<file path="src/rtl/multi_transition_detector.sv">
// multi_transition_detector
// Multi-channel edge detector with per-channel edge counters and a
// windowed coincidence monitor. det_out pulses for one clock once every
// enabled channel has produced an edge within WIN clocks.

module multi_transition_detector #(
    parameter int CH    = 2,
    parameter int CNT_W = 2,
    parameter int WIN   = 3
) (
    input  logic                clk,
    input  logic                rst,
    input  logic [CH-1:0]       in,
    input  logic [1:0]          mode,
    input  logic [CH-1:0]       mask,
    input  logic                sat_en,
    input  logic                clr,
    output logic [1:0]          ps,
    output logic [1:0]          ns,
    output logic [CH-1:0]       edge_out,
    output logic [CH*CNT_W-1:0] cnt,
    output logic                det_out
);

    localparam logic [1:0] INIT   = 2'b00;
    localparam logic [1:0] IDLE   = 2'b01;
    localparam logic [1:0] WINDOW = 2'b10;
    localparam logic [1:0] DETECT = 2'b11;

    // Window counter must hold WIN-1; sized so WIN=1 still gets one bit.
    localparam int              WC_W     = (WIN > 1) ? $clog2(WIN) : 1;
    localparam logic [WC_W-1:0] WIN_LOAD = WC_W'(WIN - 1);
    localparam logic [WC_W-1:0] WC_ONE   = WC_W'(1);

    logic [CH-1:0]                 in_d;
    logic [CH-1:0]                 edge_raw;
    logic [CH-1:0]                 e;
    logic [CH-1:0]                 m;
    logic [CH-1:0]                 seen;
    logic [CH-1:0]                 seen_nxt;
    logic [WC_W-1:0]               wcnt;
    logic [WC_W-1:0]               wcnt_nxt;
    logic                          complete;
    logic [CH-1:0][CNT_W-1:0]      cnt_r;

    // Edge selection; the reserved mode code behaves as "both".
    always_comb begin
        case (mode)
            2'b00:   edge_raw = in & ~in_d;
            2'b01:   edge_raw = ~in & in_d;
            default: edge_raw = in ^ in_d;
        endcase
    end

    // in_d holds no valid history in INIT, so no edge may be reported there.
    assign e        = (ps == INIT) ? '0 : edge_raw;
    assign m        = e & mask;
    assign complete = (((seen | m) & mask) == mask) && (mask != '0);

    // Next-state, seen-set and window-count decode; clr overrides all.
    always_comb begin
        ns       = ps;
        seen_nxt = seen;
        wcnt_nxt = wcnt;
        case (ps)
            INIT: begin
                ns       = IDLE;
                seen_nxt = '0;
                wcnt_nxt = '0;
            end
            IDLE: begin
                if (complete) begin
                    ns       = DETECT;
                    seen_nxt = '0;
                end else if ((m != '0) && (WIN > 1)) begin
                    ns       = WINDOW;
                    seen_nxt = m;
                    wcnt_nxt = WIN_LOAD;
                end else begin
                    seen_nxt = '0;
                end
            end
            WINDOW: begin
                if (complete) begin
                    ns       = DETECT;
                    seen_nxt = '0;
                end else if (wcnt == WC_ONE) begin
                    ns       = IDLE;
                    seen_nxt = '0;
                end else begin
                    seen_nxt = seen | m;
                    wcnt_nxt = wcnt - WC_ONE;
                end
            end
            default: begin
                // DETECT: always one cycle, new edges do not open a window.
                ns       = IDLE;
                seen_nxt = '0;
            end
        endcase
        if (clr) begin
            ns       = (ps == INIT) ? INIT : IDLE;
            seen_nxt = '0;
            wcnt_nxt = '0;
        end
    end

    // Input history, edge flags and FSM state registers.
    always_ff @(posedge clk or posedge rst) begin
        if (rst) begin
            in_d     <= '0;
            edge_out <= '0;
            ps       <= INIT;
            seen     <= '0;
            wcnt     <= '0;
        end else begin
            in_d     <= in;
            edge_out <= e;
            ps       <= ns;
            seen     <= seen_nxt;
            wcnt     <= wcnt_nxt;
        end
    end

    // Per-channel edge counters; saturate or wrap at all-ones.
    for (genvar i = 0; i < CH; i++) begin : g_cnt
        always_ff @(posedge clk or posedge rst) begin
            if (rst) begin
                cnt_r[i] <= '0;
            end else if (clr) begin
                cnt_r[i] <= '0;
            end else if (e[i]) begin
                if (&cnt_r[i])
                    cnt_r[i] <= sat_en ? cnt_r[i] : '0;
                else
                    cnt_r[i] <= cnt_r[i] + CNT_W'(1);
            end
        end
    end

    assign cnt     = cnt_r;
    assign det_out = (ps == DETECT);

endmodule
</file>
<file path="config.mk">
export PLATFORM = asap7
export DESIGN_NAME = multi_transition_detector
export DESIGN_NICKNAME = d
export VERILOG_FILES = /design/src/rtl/multi_transition_detector.sv
export SDC_FILE = /design/constraint.sdc
export NUM_CORES = 1
export LEC_CHECK = 0
export BUFFER_PORTS_ARGS = -buffer_cell BUFx2_ASAP7_75t_R
export CORE_MARGIN = 1.2
export CORE_UTILIZATION = 30
export CORNER = BC
export CTS_CLUSTER_SIZE = 16
export DETAILED_ROUTE_END_ITERATION = 6
export PLACE_DENSITY = 0.52
export SYNTH_ARGS = -nofsm -noshare
export SYNTH_HDL_FRONTEND = slang
export SYNTH_SLANG_ARGS = --single-unit
</file>
<file path="constraint.sdc">
# times in ps, capacitances in fF
create_clock -name clk -period 765 [get_ports clk]
set_input_delay 191.25 -clock clk [delete_from_list [all_inputs] [get_ports clk]]
set_output_delay 191.25 -clock clk [all_outputs]
set_load 1 [all_outputs]
</file>
==> results of run 1 <==
-- stage by stage --
| stage | hold slack [ps] | setup slack, ps | std cells | power [mW] | area, um2 |
|---|---|---|---|---|---|
| 6_report | 46.21 | 224.2 | 170 | 0.06419 | 15.92 |
| 5_1_grt | 48.10 | 218.6 | 170 | 0.06763 | 15.92 |
| 4_1_cts | 46.51 | 224.2 | 170 | 0.06498 | 15.92 |
| 3_5_place_dp | 45.91 | 224.8 | 167 | 0.05114 | 15.70 |
| 3_3_place_gp | 46.10 | 224.9 | 167 | 0.05118 | 15.70 |
| 2_1_floorplan | 44.19 | 253.9 | 104 | 0.04619 | 13.27 |
-- cell families (layout without fill, tap and decap cells) --
logic type             count (synthesis)  in the layout  synth area share
AND/OR/NAND/NOR                       25             25            0.1791
AO/OA/AOI/OAI                         29             29            0.2847
other                                  1             14          0.003444
buffers and inverters                 20             40           0.08726
flip-flops                            14             14            0.4179
XOR/XNOR                               2              2           0.02755
-- worst paths after layout --
| path | from | endpoint | depth (start not counted) | slack, ps |
|---|---|---|---|---|
| worst max-delay path | in[1] | ns[0] | 8 | 224 |
| worst min-delay path | cnt[0]$_DFFE_PP0P_ | cnt[0]$_DFFE_PP0P_ | 1 | 46 |
| worst max register to register | ps[0]$_DFF_PP0_ | wcnt[0]$_DFFE_PP0P_ | 6 | 553 |
| worst min register to register | cnt[0]$_DFFE_PP0P_ | cnt[0]$_DFFE_PP0P_ | 1 | 46 |
| max in group asynchronous | rst | cnt[1]$_DFFE_PP0P_ | 2 | 571 |
| min in group asynchronous | rst | ps[1]$_DFF_PP0_ | 2 | 178 |
-- power groups by stage --
stage,combinational [mW],clock [mW],sequential (mW)
finish,0.0252,0.0138,0.0252
global route,0.0268,0.0154,0.0254
CTS,0.0254,0.0143,0.0253
detailed placement,0.0253,0,0.0258
global placement,0.0254,0,0.0258
floorplan,0.0207,0,0.0255
-- worst max-delay path, delay by kind of cell --
| family | cells | cell delay [ps] |
|---|---|---|
| AOI/OAI and AO/OA | 4 | 93 |
| buffers and inverters | 2 | 27 |
| and+or+nand+nor | 1 | 23 |
| xor gates and xnor gates | 1 | 14 |
-- cell type report --
cell class                      instances  area, um2  area share
Inverter                               17     0.7436     0.04670
Clock buffer                            3     0.2187     0.01374
Tap cell                               46      1.341     0.08425
Tie cell                               14     0.6124     0.03846
Sequential cell                        14      5.307      0.3333
Timing Repair Buffer                   20      1.458     0.09157
Multi-Input combinational cell         56      6.240      0.3919
-- synth_stat cells (2+ instances only) --
cell | count | share of area
AOI211x1 | 3 | 0.041
BUFx6f | 2 | 0.023
DFFASRHQNx1 | 14 | 0.42
AND3x1 | 3 | 0.021
OA211x2 | 5 | 0.046
NOR2x1 | 3 | 0.021
OR2x2 | 2 | 0.014
AND2x2 | 9 | 0.062
AOI21x1 | 3 | 0.028
INVx1 | 17 | 0.059
NAND2x1 | 4 | 0.028
OAI21x1 | 3 | 0.028
OA21x2 | 5 | 0.040
AO21x1 | 5 | 0.034
-- state kept, by name, summed over array words and instances, names as in the netlist --
name and flops:
wcnt 2, in_d 2, seen 2, ps 2
edge_out 2, cnt 4
-- layout by cell type, fill, tap and decap left out --
cell type,count
AND2x2,9
AND3x1,3
AND4x1,1
AO21x1,5
AO221x1,1
AO31x2,1
AO32x1,1
AOI211x1,3
AOI21x1,3
BUFx2,23
DFFASRHQNx1,14
INVx1,17
NAND2x1,4
NAND2x2,1
NOR2x1,3
OA211x2,5
OA21x2,5
OA22x2,1
OA31x2,1
OAI21x1,3
OR2x2,2
OR3x1,1
OR4x1,1
TIEHIx1,14
XNOR2x1,1
XOR2x1,1
-- per-layer routing --
metal / vias to the layer above / global-route usage / wire length [um]
M7: - / 0 / 0
M6: 0 / 0 / 0
M5: 0 / 0.01195 / 6
M4: 9 / 0.02242 / 26
M3: 36 / 0.06516 / 97
M2: 503 / 0.09282 / 101
M1: 353 / - / -
==> results.ini, run 1 <==
[synth]
synthDistinctLibCells=27
syn-cell-area_um2=12.70
yosys_warnings=1
syn_area_per_cell_um2=0.1395
yosys_most_used_dff=DFFASRHQNx1
ys_ff_latch=14
syn_inst=91
ys_async_sr_fraction=1.000
yosysSeqAreaShare=0.4179

[die]
ios=21
die_x_um=8.906
die_area_um2=79.32
die_h_um=8.906
initial_core_util=0.3182
design.core.area_um2=39.91
row_count=23

[cells_and_area]
area_growth_pct=25.38
fillers=221
antenna_cells=0
final_nets=136
drive_gt1_frac=0.3871
utilization=0.3990

[detailed_routing]
drtIter0Drc=15
drt_wl_total_um=232
num_vias=901
wl_per_cell_um=1.365
drc_errors=0
via_per_inst=5.300
antenna_left=0
first_pass_iters=2

[clock_tree]
clk_latency_ps=30
tritoncts=done
clk_path_buf_depth=2
clk_pin_slew_ps=18
htree_levels=1
hold_buffers=0
cts.repair.resized=0
cts.sinks=14
cts_buffers=3
root_buffer=BUFx2
postCtsSetupBuffers=0

[worst_hold_path]
hp-class=register to register

[global_route]
grt_pass1_wl_um=391
track_usage=0.03897
grt.overflow.total=0
grt_pass1_vias=829
grt_max_degree=15

[pwr]
seq_power_share=0.393
internal-power_uw=39.71
switching_share=0.3813
vdd_drop_max_v=0.0007724
p_comb_frac=0.392
clockPowerShare=0.214
p_leak_nw=7.230
switchingPower_uw=24.48
power_density_nw_per_um2=4032

[critical_path]
endpoint_kind=primary output
crit_slowest_cell=OA211x2
critical_path_arrival_ps=350
path_cells=BUFx2 > XNOR2x1 > OA211x2 > OA22x2 > OA21x2 > OR3x1 > AO31x2 > BUFx2
worstPathRequired_ps=574
worst-setup-path-type=primary input to primary output
cpPeakStageDelay_ps=37
cp_common_cell=BUFx2
crit_fanout=8
start_kind=primary input

[sta]
slew_headroom=0.7207
tightest_slew_ps=89.38
fin_crit_ps=540.8
hold_violations=0
maxSlewViolCount=0
rsz0062_at_grt=no
fmax_mhz=1849
setup_tns_ps=0
post-route-period-util=0.7070
fin_skew_ps=1.691
setup_violations=0

[place]
gp_congestion=0.4695
dp_hpwl_um=189.1
io_buffers=20

[flow_run]
maxCapViolCount=0

[run_status]
status=complete, no violations

No activity file was read; power rests on OpenSTA's default activity.
==> run 2: changes to the inputs <==
--- a/config.mk
+++ b/config.mk
@@ -11,7 +11,7 @@
 export CORNER = BC
 export CTS_CLUSTER_SIZE = 16
 export DETAILED_ROUTE_END_ITERATION = 6
-export PLACE_DENSITY = 0.52
+export PLACE_DENSITY = 0.53
 export SYNTH_ARGS = -nofsm -noshare
 export SYNTH_HDL_FRONTEND = slang
 export SYNTH_SLANG_ARGS = --single-unit
==> constraint.sdc (replaced) <==
# times in ps, capacitances in fF
create_clock -name clk -period 481 [get_ports clk]
set_input_delay 120.25 -clock clk [delete_from_list [all_inputs] [get_ports clk]]
set_output_delay 120.25 -clock clk [all_outputs]
set_load 1 [all_outputs]
==> run 2 against run 1 <==
Against the previous run: combinational power grew 59%; setup slack lost 140 ps; cell area increased by 1.1%; via count down 2.8%; critical path depth unchanged; wire length fell by 3.0%; flip-flop and latch count stayed put; non-clock buffer count did not move; sequential share of layout area fell by 0.36 points; clock power is 140% higher; clock-buffer cell count grew 1; die area stayed put; critical endpoint unchanged.
==> results.ini, run 2 (synthesis gave the netlist of run 1 again) <==
[critical_path]
critical_path_arrival_ps=280  ; -70 ps
path_cells=BUFx2 > XNOR2x1 > OA211x2 > OA22x2 > OA21x2 > OR3x1 > AO31x2 > BUFx2
r2r_slack_ps=272  ; -281 ps
reg2reg_from=ps[0]$_DFF_PP0_
endpoint_kind=primary output
crit_family=compound AO/OA/AOI/OAI gates
crit_slowest_cell=OA211x2
worst-setup-path-type=primary input to primary output
reg2reg_to=wcnt[0]$_DFFE_PP0P_
start_kind=primary input
cp_num_cells=8  ; unchanged
crit_buf_inv=2  ; unchanged
crit_fanout=8  ; unchanged
worstPathRequired_ps=361  ; -213 ps
cpPeakStageDelay_ps=37  ; about the same
rr_worst_depth=6  ; unchanged
cp_common_cell=BUFx2

[sta]
tightest_slew_ps=85.73  ; -3.645 ps
worst_slack_ps=80.76  ; -143.4 ps
slew_headroom=0.7321  ; +0.01139
holdWs_ps=46.85  ; +0.6387 ps
post-route-period-util=0.8321
maxSlewViolCount=0  ; unchanged
fin_skew_ps=2.721  ; +1.029 ps
hold_violations=0  ; unchanged
setup_violations=0  ; unchanged
setup_tns_ps=0  ; unchanged
fmax_mhz=2499
fin_crit_ps=400.2
rsz0062_at_grt=no

[detailed_routing]
drtIter0Drc=33  ; +18
drc_errors=0  ; unchanged
num_vias=876  ; -2.8%
wl_per_cell_um=1.316  ; -3.6%
antenna_left=0  ; unchanged
first_pass_iters=2  ; unchanged
via_per_inst=5.123  ; -3.3%
drt_wl_total_um=225  ; -3.0%

[clock_tree]
postCtsSetupBuffers=0  ; unchanged
clk_path_buf_depth=2  ; unchanged
htree_levels=1  ; unchanged
root_buffer=BUFx2
hold_buffers=0  ; unchanged
cts.sinks=14  ; unchanged
tritoncts=done
cts.repair.resized=0  ; unchanged
clk_pin_slew_ps=20  ; +3 ps
clk_latency_ps=32  ; +2 ps
cts_buffers=3  ; unchanged

[die]
die_h_um=8.906  ; unchanged
row_count=23  ; unchanged
ios=21  ; unchanged
initial_core_util=0.3182  ; unchanged
die_area_um2=79.32  ; unchanged
design.core.area_um2=39.91  ; unchanged
die_x_um=8.906  ; unchanged

[cells_and_area]
drive_gt1_frac=0.3920  ; +0.004903
final_nets=136  ; unchanged
fin_cells=171  ; +0.59%
final_cell_mix=23 x BUFx2, 17 x INVx1, 14 x DFFASRHQNx1, 14 x TIEHIx1, 9 x AND2x2
antenna_cells=0  ; unchanged
largest_reg_flops=4  ; unchanged
final_common_cell=BUFx2
area_growth_pct=26.75

[place]
pre_cts_ws_ps=80.29  ; -144.6 ps
io_buffers=20  ; unchanged
dp_hpwl_um=188.4  ; -0.37%
place_inst=167  ; unchanged
gp_congestion=0.4754  ; +1.3%

[pwr]
p_comb_frac=0.355  ; -0.037
internal-power_uw=72.33  ; +82%
p_leak_nw=7.382  ; +2.1%
switchingPower_uw=40.30  ; +65%
switching_share=0.3578  ; -0.02356
clockPowerShare=0.290  ; +0.076
power_density_nw_per_um2=6997  ; +74%
power_uw=112.6  ; +75%
vdd_drop_max_v=0.001270  ; +64%
seq_power_share=0.355  ; -0.038

[flow_run]
maxCapViolCount=0  ; unchanged

[global_route]
grt_pass1_vias=855  ; +3.1%
grt_max_degree=15  ; unchanged
grt.overflow.total=0  ; unchanged
track_usage=0.03778  ; -0.001188
grt_pass1_wl_um=373  ; -4.6%

[worst_hold_path]
hp-start=cnt[0]$_DFFE_PP0P_
min_path_cells=1  ; unchanged
hp-class=register to register
hold_end=cnt[0]$_DFFE_PP0P_

[run_status]
status=complete, no violations

-- run 2: changes by cell type in the layout (fill, tap and decap cells not counted), sizes merged --
cell	delta
BUF	+1
-- run 2: worst max-delay path by stage --
stage / startpoint / end / slack [ps]
after floorplan: in[1] / ns[0] / 112
after global routing: in[1] / ns[0] / 75
final: in[1] / ns[0] / 81
after detailed placement: in[1] / ns[0] / 80
after CTS: in[1] / ns[0] / 80
after global placement: in[1] / ns[0] / 83
-- run 2: layer usage --
layer / GRT usage / up-vias / routed length (um)
M1: - / 354 / -
M2: 0.08026 / 462 / 88
M3: 0.06758 / 47 / 100
M4: 0.01825 / 13 / 23
M5: 0.02064 / 0 / 13
M6: 0 / 0 / 0
M7: 0 / - / 0
-- run 2: stage by stage --
step	area, um2	utilization
after global routing	16.10	0.4034
after CTS	16.10	0.4034
after global placement	15.70	0.3935
after detailed placement	15.70	0.3935
after floorplan	13.27	-
final	16.10	0.4034
-- run 2: worst reg2reg max path, stage delays in order, from the launching register on --
cell and delay [ps]:
DFFASRHQNx1 63, NAND2x2 18, OA211x2 32, OA22x2 22
OA21x2 20, OA31x2 23, AO32x1 19
-- run 2: area by class of cell --
class | count | area, um2
fill | 225 | 23.81
multi-input combinational | 56 | 6.240
sequential | 14 | 5.307
timing repair buffer | 20 | 1.458
tap | 46 | 1.341
inverter | 17 | 0.7436
tie | 14 | 0.6124
clock buffer | 4 | 0.3937
-- run 2: power groups by stage --
stage               Clock (mW)  Sequential, mW  Combinational, mW
floorplan                    0          0.0406             0.0328
global placement             0          0.0410             0.0402
detailed placement           0          0.0410             0.0404
CTS                     0.0333          0.0401             0.0405
global route            0.0351          0.0404             0.0425
finish                  0.0326          0.0400             0.0400
==> run 3: changes to the inputs <==
--- a/config.mk
+++ b/config.mk
@@ -5,13 +5,14 @@
 export SDC_FILE = /design/constraint.sdc
 export NUM_CORES = 1
 export LEC_CHECK = 0
+export ABC_AREA = 1
 export BUFFER_PORTS_ARGS = -buffer_cell BUFx2_ASAP7_75t_R
 export CORE_MARGIN = 1.2
 export CORE_UTILIZATION = 30
 export CORNER = BC
 export CTS_CLUSTER_SIZE = 16
 export DETAILED_ROUTE_END_ITERATION = 6
-export PLACE_DENSITY = 0.53
+export PLACE_DENSITY = 0.51
 export SYNTH_ARGS = -nofsm -noshare
 export SYNTH_HDL_FRONTEND = slang
 export SYNTH_SLANG_ARGS = --single-unit
==> constraint.sdc (replaced) <==
# times in ps, capacitances in fF
create_clock -name clk -period 405 [get_ports clk]
set_input_delay 101.25 -clock clk [delete_from_list [all_inputs] [get_ports clk]]
set_output_delay 101.25 -clock clk [all_outputs]
set_load 1 [all_outputs]
==> run 3 against run 2 <==
Against the previous run: sequential power grew 23%; clock skew shrank 0.54 ps; combinational power grew 37%; first-iteration DRC count shrank 97%; register-to-register slack lost 70 ps; wire length grew 20%; cell area grew 13%; worst hold slack lost 7.4 ps; via count grew 17%; non-clock buffer count is the same; sequential share of layout area shrank 3.7 points; clock power grew 19%; largest power group is now combinational logic.
==> results.ini, run 3 <==
[run_status]
status=complete, no violations

[global_route]
track_usage=0.04132  ; +0.003543
grt.overflow.total=0  ; unchanged
grt_pass1_vias=992  ; +16%
grt_pass1_wl_um=462  ; +24%
grt_max_degree=15  ; unchanged

[place]
place_area_um2=17.73  ; +13%
io_buffers=20  ; unchanged
dp_hpwl_um=221.9  ; +18%
gp_congestion=0.4956  ; +4.2%

[sta]
fin_crit_ps=363.6
hold_violations=0  ; unchanged
rsz0062_at_grt=no
slew_headroom=0.7246  ; -0.007519
setup_tns_ps=0  ; unchanged
fmax_mhz=2750
fin_skew_ps=2.179  ; -0.5421 ps
post-route-period-util=0.8979
setup_violations=0  ; unchanged
tightest_slew_ps=88.14  ; +2.406 ps
maxSlewViolCount=0  ; unchanged

[synth]
syn_inst=117  ; +29%
synthDistinctLibCells=27  ; unchanged
synth.largest_area_cell=DFFASRHQNx1
yosysSeqAreaShare=0.3618  ; -0.05608
yosys_most_used_dff=DFFASRHQNx1
synth_area_leaders=DFFASRHQNx1 36%, OAI21x1 11%, NOR2x1 8.9%
syn-cell-area_um2=14.67  ; +15%
yosys_warnings=1  ; unchanged
syn_area_per_cell_um2=0.1254  ; -10%
ys_async_sr_fraction=1.000  ; unchanged
synth_most_common_cell=INVx1
synth_common_cells=27 x INVx1, 15 x NOR2x1, 14 x DFFASRHQNx1, 14 x OAI21x1, 10 x AOI21x1
ys_ff_latch=14  ; unchanged
synth_top_area_frac=0.3618  ; -0.05608

[critical_path]
start_kind=primary input
crit_fanout=4  ; -4
endpoint_kind=primary output
worstPathRequired_ps=304  ; -57 ps
critical_path_arrival_ps=262  ; -18 ps
reg2reg_from=ps[1]$_DFF_PP0_
worst-setup-path-type=primary input to primary output
r2r_slack_ps=202  ; -70 ps
rr_worst_depth=7  ; +1
reg2reg_to=wcnt[1]$_DFFE_PP0P_

[detailed_routing]
first_pass_iters=2  ; unchanged
wl_per_cell_um=1.350  ; +2.6%
antenna_left=0  ; unchanged
wl_m2_um=111  ; +26%
drt_wl_total_um=270  ; +20%
m3WireLength_um=130  ; +30%
drc_errors=0  ; unchanged
route.m4.wl_um=19  ; -17%
drtIter0Drc=1  ; -97%
via_per_inst=5.140  ; +0.34%
num_vias=1028  ; +17%

[pwr]
internal-power_uw=84.56  ; +17%
p_comb_frac=0.383  ; +0.028
power_density_nw_per_um2=7895  ; +13%
clockPowerShare=0.272  ; -0.018
seq_power_share=0.345  ; -0.010
p_leak_nw=7.994  ; +8.3%
switchingPower_uw=58.51  ; +45%
vdd_drop_max_v=0.001574  ; +24%
switching_share=0.4089  ; +0.05118

[die]
die_area_um2=88.21  ; +11%
design.core.area_um2=46.66  ; +17%
die_x_um=9.392  ; +5.5%
die_h_um=9.392  ; +5.5%
initial_core_util=0.3144  ; -0.003866
ios=21  ; unchanged
row_count=25  ; +8.7%

[clock_tree]
cts_buffers=3  ; unchanged
clk_path_buf_depth=2  ; unchanged
root_buffer=BUFx2
postCtsSetupBuffers=0  ; unchanged
htree_levels=1  ; unchanged
hold_buffers=0  ; unchanged
cts.repair.resized=0  ; unchanged
cts.sinks=14  ; unchanged
clk_latency_ps=32  ; about the same
tritoncts=done
clk_pin_slew_ps=20  ; about the same

[flow_run]
maxCapViolCount=0  ; unchanged

[worst_hold_path]
hp-start=wcnt[1]$_DFFE_PP0P_
hp-class=register to register
min_path_cells=1  ; unchanged
hold_end=wcnt[1]$_DFFE_PP0P_

[cells_and_area]
final_cell_mix=27 x INVx1, 23 x BUFx2, 15 x NOR2x1
stdcell_area_um2=18.12  ; +13%
largest_reg_flops=4  ; unchanged
area_growth_pct=23.56
drive_gt1_frac=0.2400  ; -0.1520
final_nets=161  ; +18%
antenna_cells=0  ; unchanged
final_common_cell=INVx1

[run 3: how the worst max path moves through the flow]
stage          startpoint  endpoint  slack [ps]  depth (start not counted)
2_1_floorplan     mode[1]     ns[0]          82                          9
3_3_place_gp      mode[0]     ns[0]          42                         11
3_5_place_dp      mode[0]     ns[0]          42                         11
4_1_cts           mode[0]     ns[0]          41                         11
5_1_grt           mode[0]     ns[0]          33                         11
6_report          mode[0]     ns[0]          41                         11
[run 3: stage by stage]
stage	instances	utilization	power [mW]	hold slack [ps]	worst slack [ps]
floorplan	130	-	0.09542	38.05	81.70
global placement	196	0.3800	0.1058	39.44	42.32
detailed placement	196	0.3800	0.1060	39.42	41.62
CTS	200	0.3884	0.1448	39.53	41.36
global route	200	0.3884	0.1496	41.03	33.28
finish	200	0.3884	0.1431	39.48	41.37
[run 3: power groups by stage]
| stage | Combinational [mW] | Clock [mW] | Sequential [mW] |
|---|---|---|---|
| floorplan | 0.0484 | 0 | 0.0470 |
| global placement | 0.0553 | 0 | 0.0506 |
| detailed placement | 0.0555 | 0 | 0.0505 |
| CTS | 0.0556 | 0.0397 | 0.0494 |
| global route | 0.0585 | 0.0414 | 0.0498 |
| finish | 0.0549 | 0.0389 | 0.0494 |
[run 3: worst max-delay path: stages]
cell	delay [ps]
BUFx2	18
INVx3	10
OAI21x1	11
NAND2x2	13
NAND2x2	11
NOR2x1	17
NOR2x1	18
INVx2	12
AND3x1	21
OAI22x1	11
BUFx2	17
[run 3: area by class of cell]
| class | count | area (um2) |
|---|---|---|
| fillers | 251 | 28.53 |
| well taps | 50 | 1.458 |
| multi-input cells | 69 | 7.582 |
| clock buffers | 4 | 0.3937 |
| flip-flops and latches | 14 | 5.307 |
| repair buffers | 20 | 1.458 |
| tie cells | 14 | 0.6124 |
| inverters | 29 | 1.312 |
[run 3: cells by family (layout without fill, tap and decap cells)]
group,Yosys count,count (layout),synth area share
other,1,14,0.002982
buffers and inverters,33,53,0.1183
AO/OA/AOI/OAI,35,35,0.2783
AND/OR/NAND/NOR,34,34,0.2386
flip-flops,14,14,0.3618
[run 3: per-layer routing]
| metal | vias to the layer above | track usage | part of all wire |
|---|---|---|---|
| M1 | 418 | - | - |
| M2 | 551 | 0.09136 | 0.41 |
| M3 | 46 | 0.08004 | 0.48 |
| M4 | 13 | 0.01991 | 0.070 |
| M5 | 0 | 0.009634 | 0.030 |
| M6 | 0 | 0 | 0 |
| M7 | - | 0 | 0 |
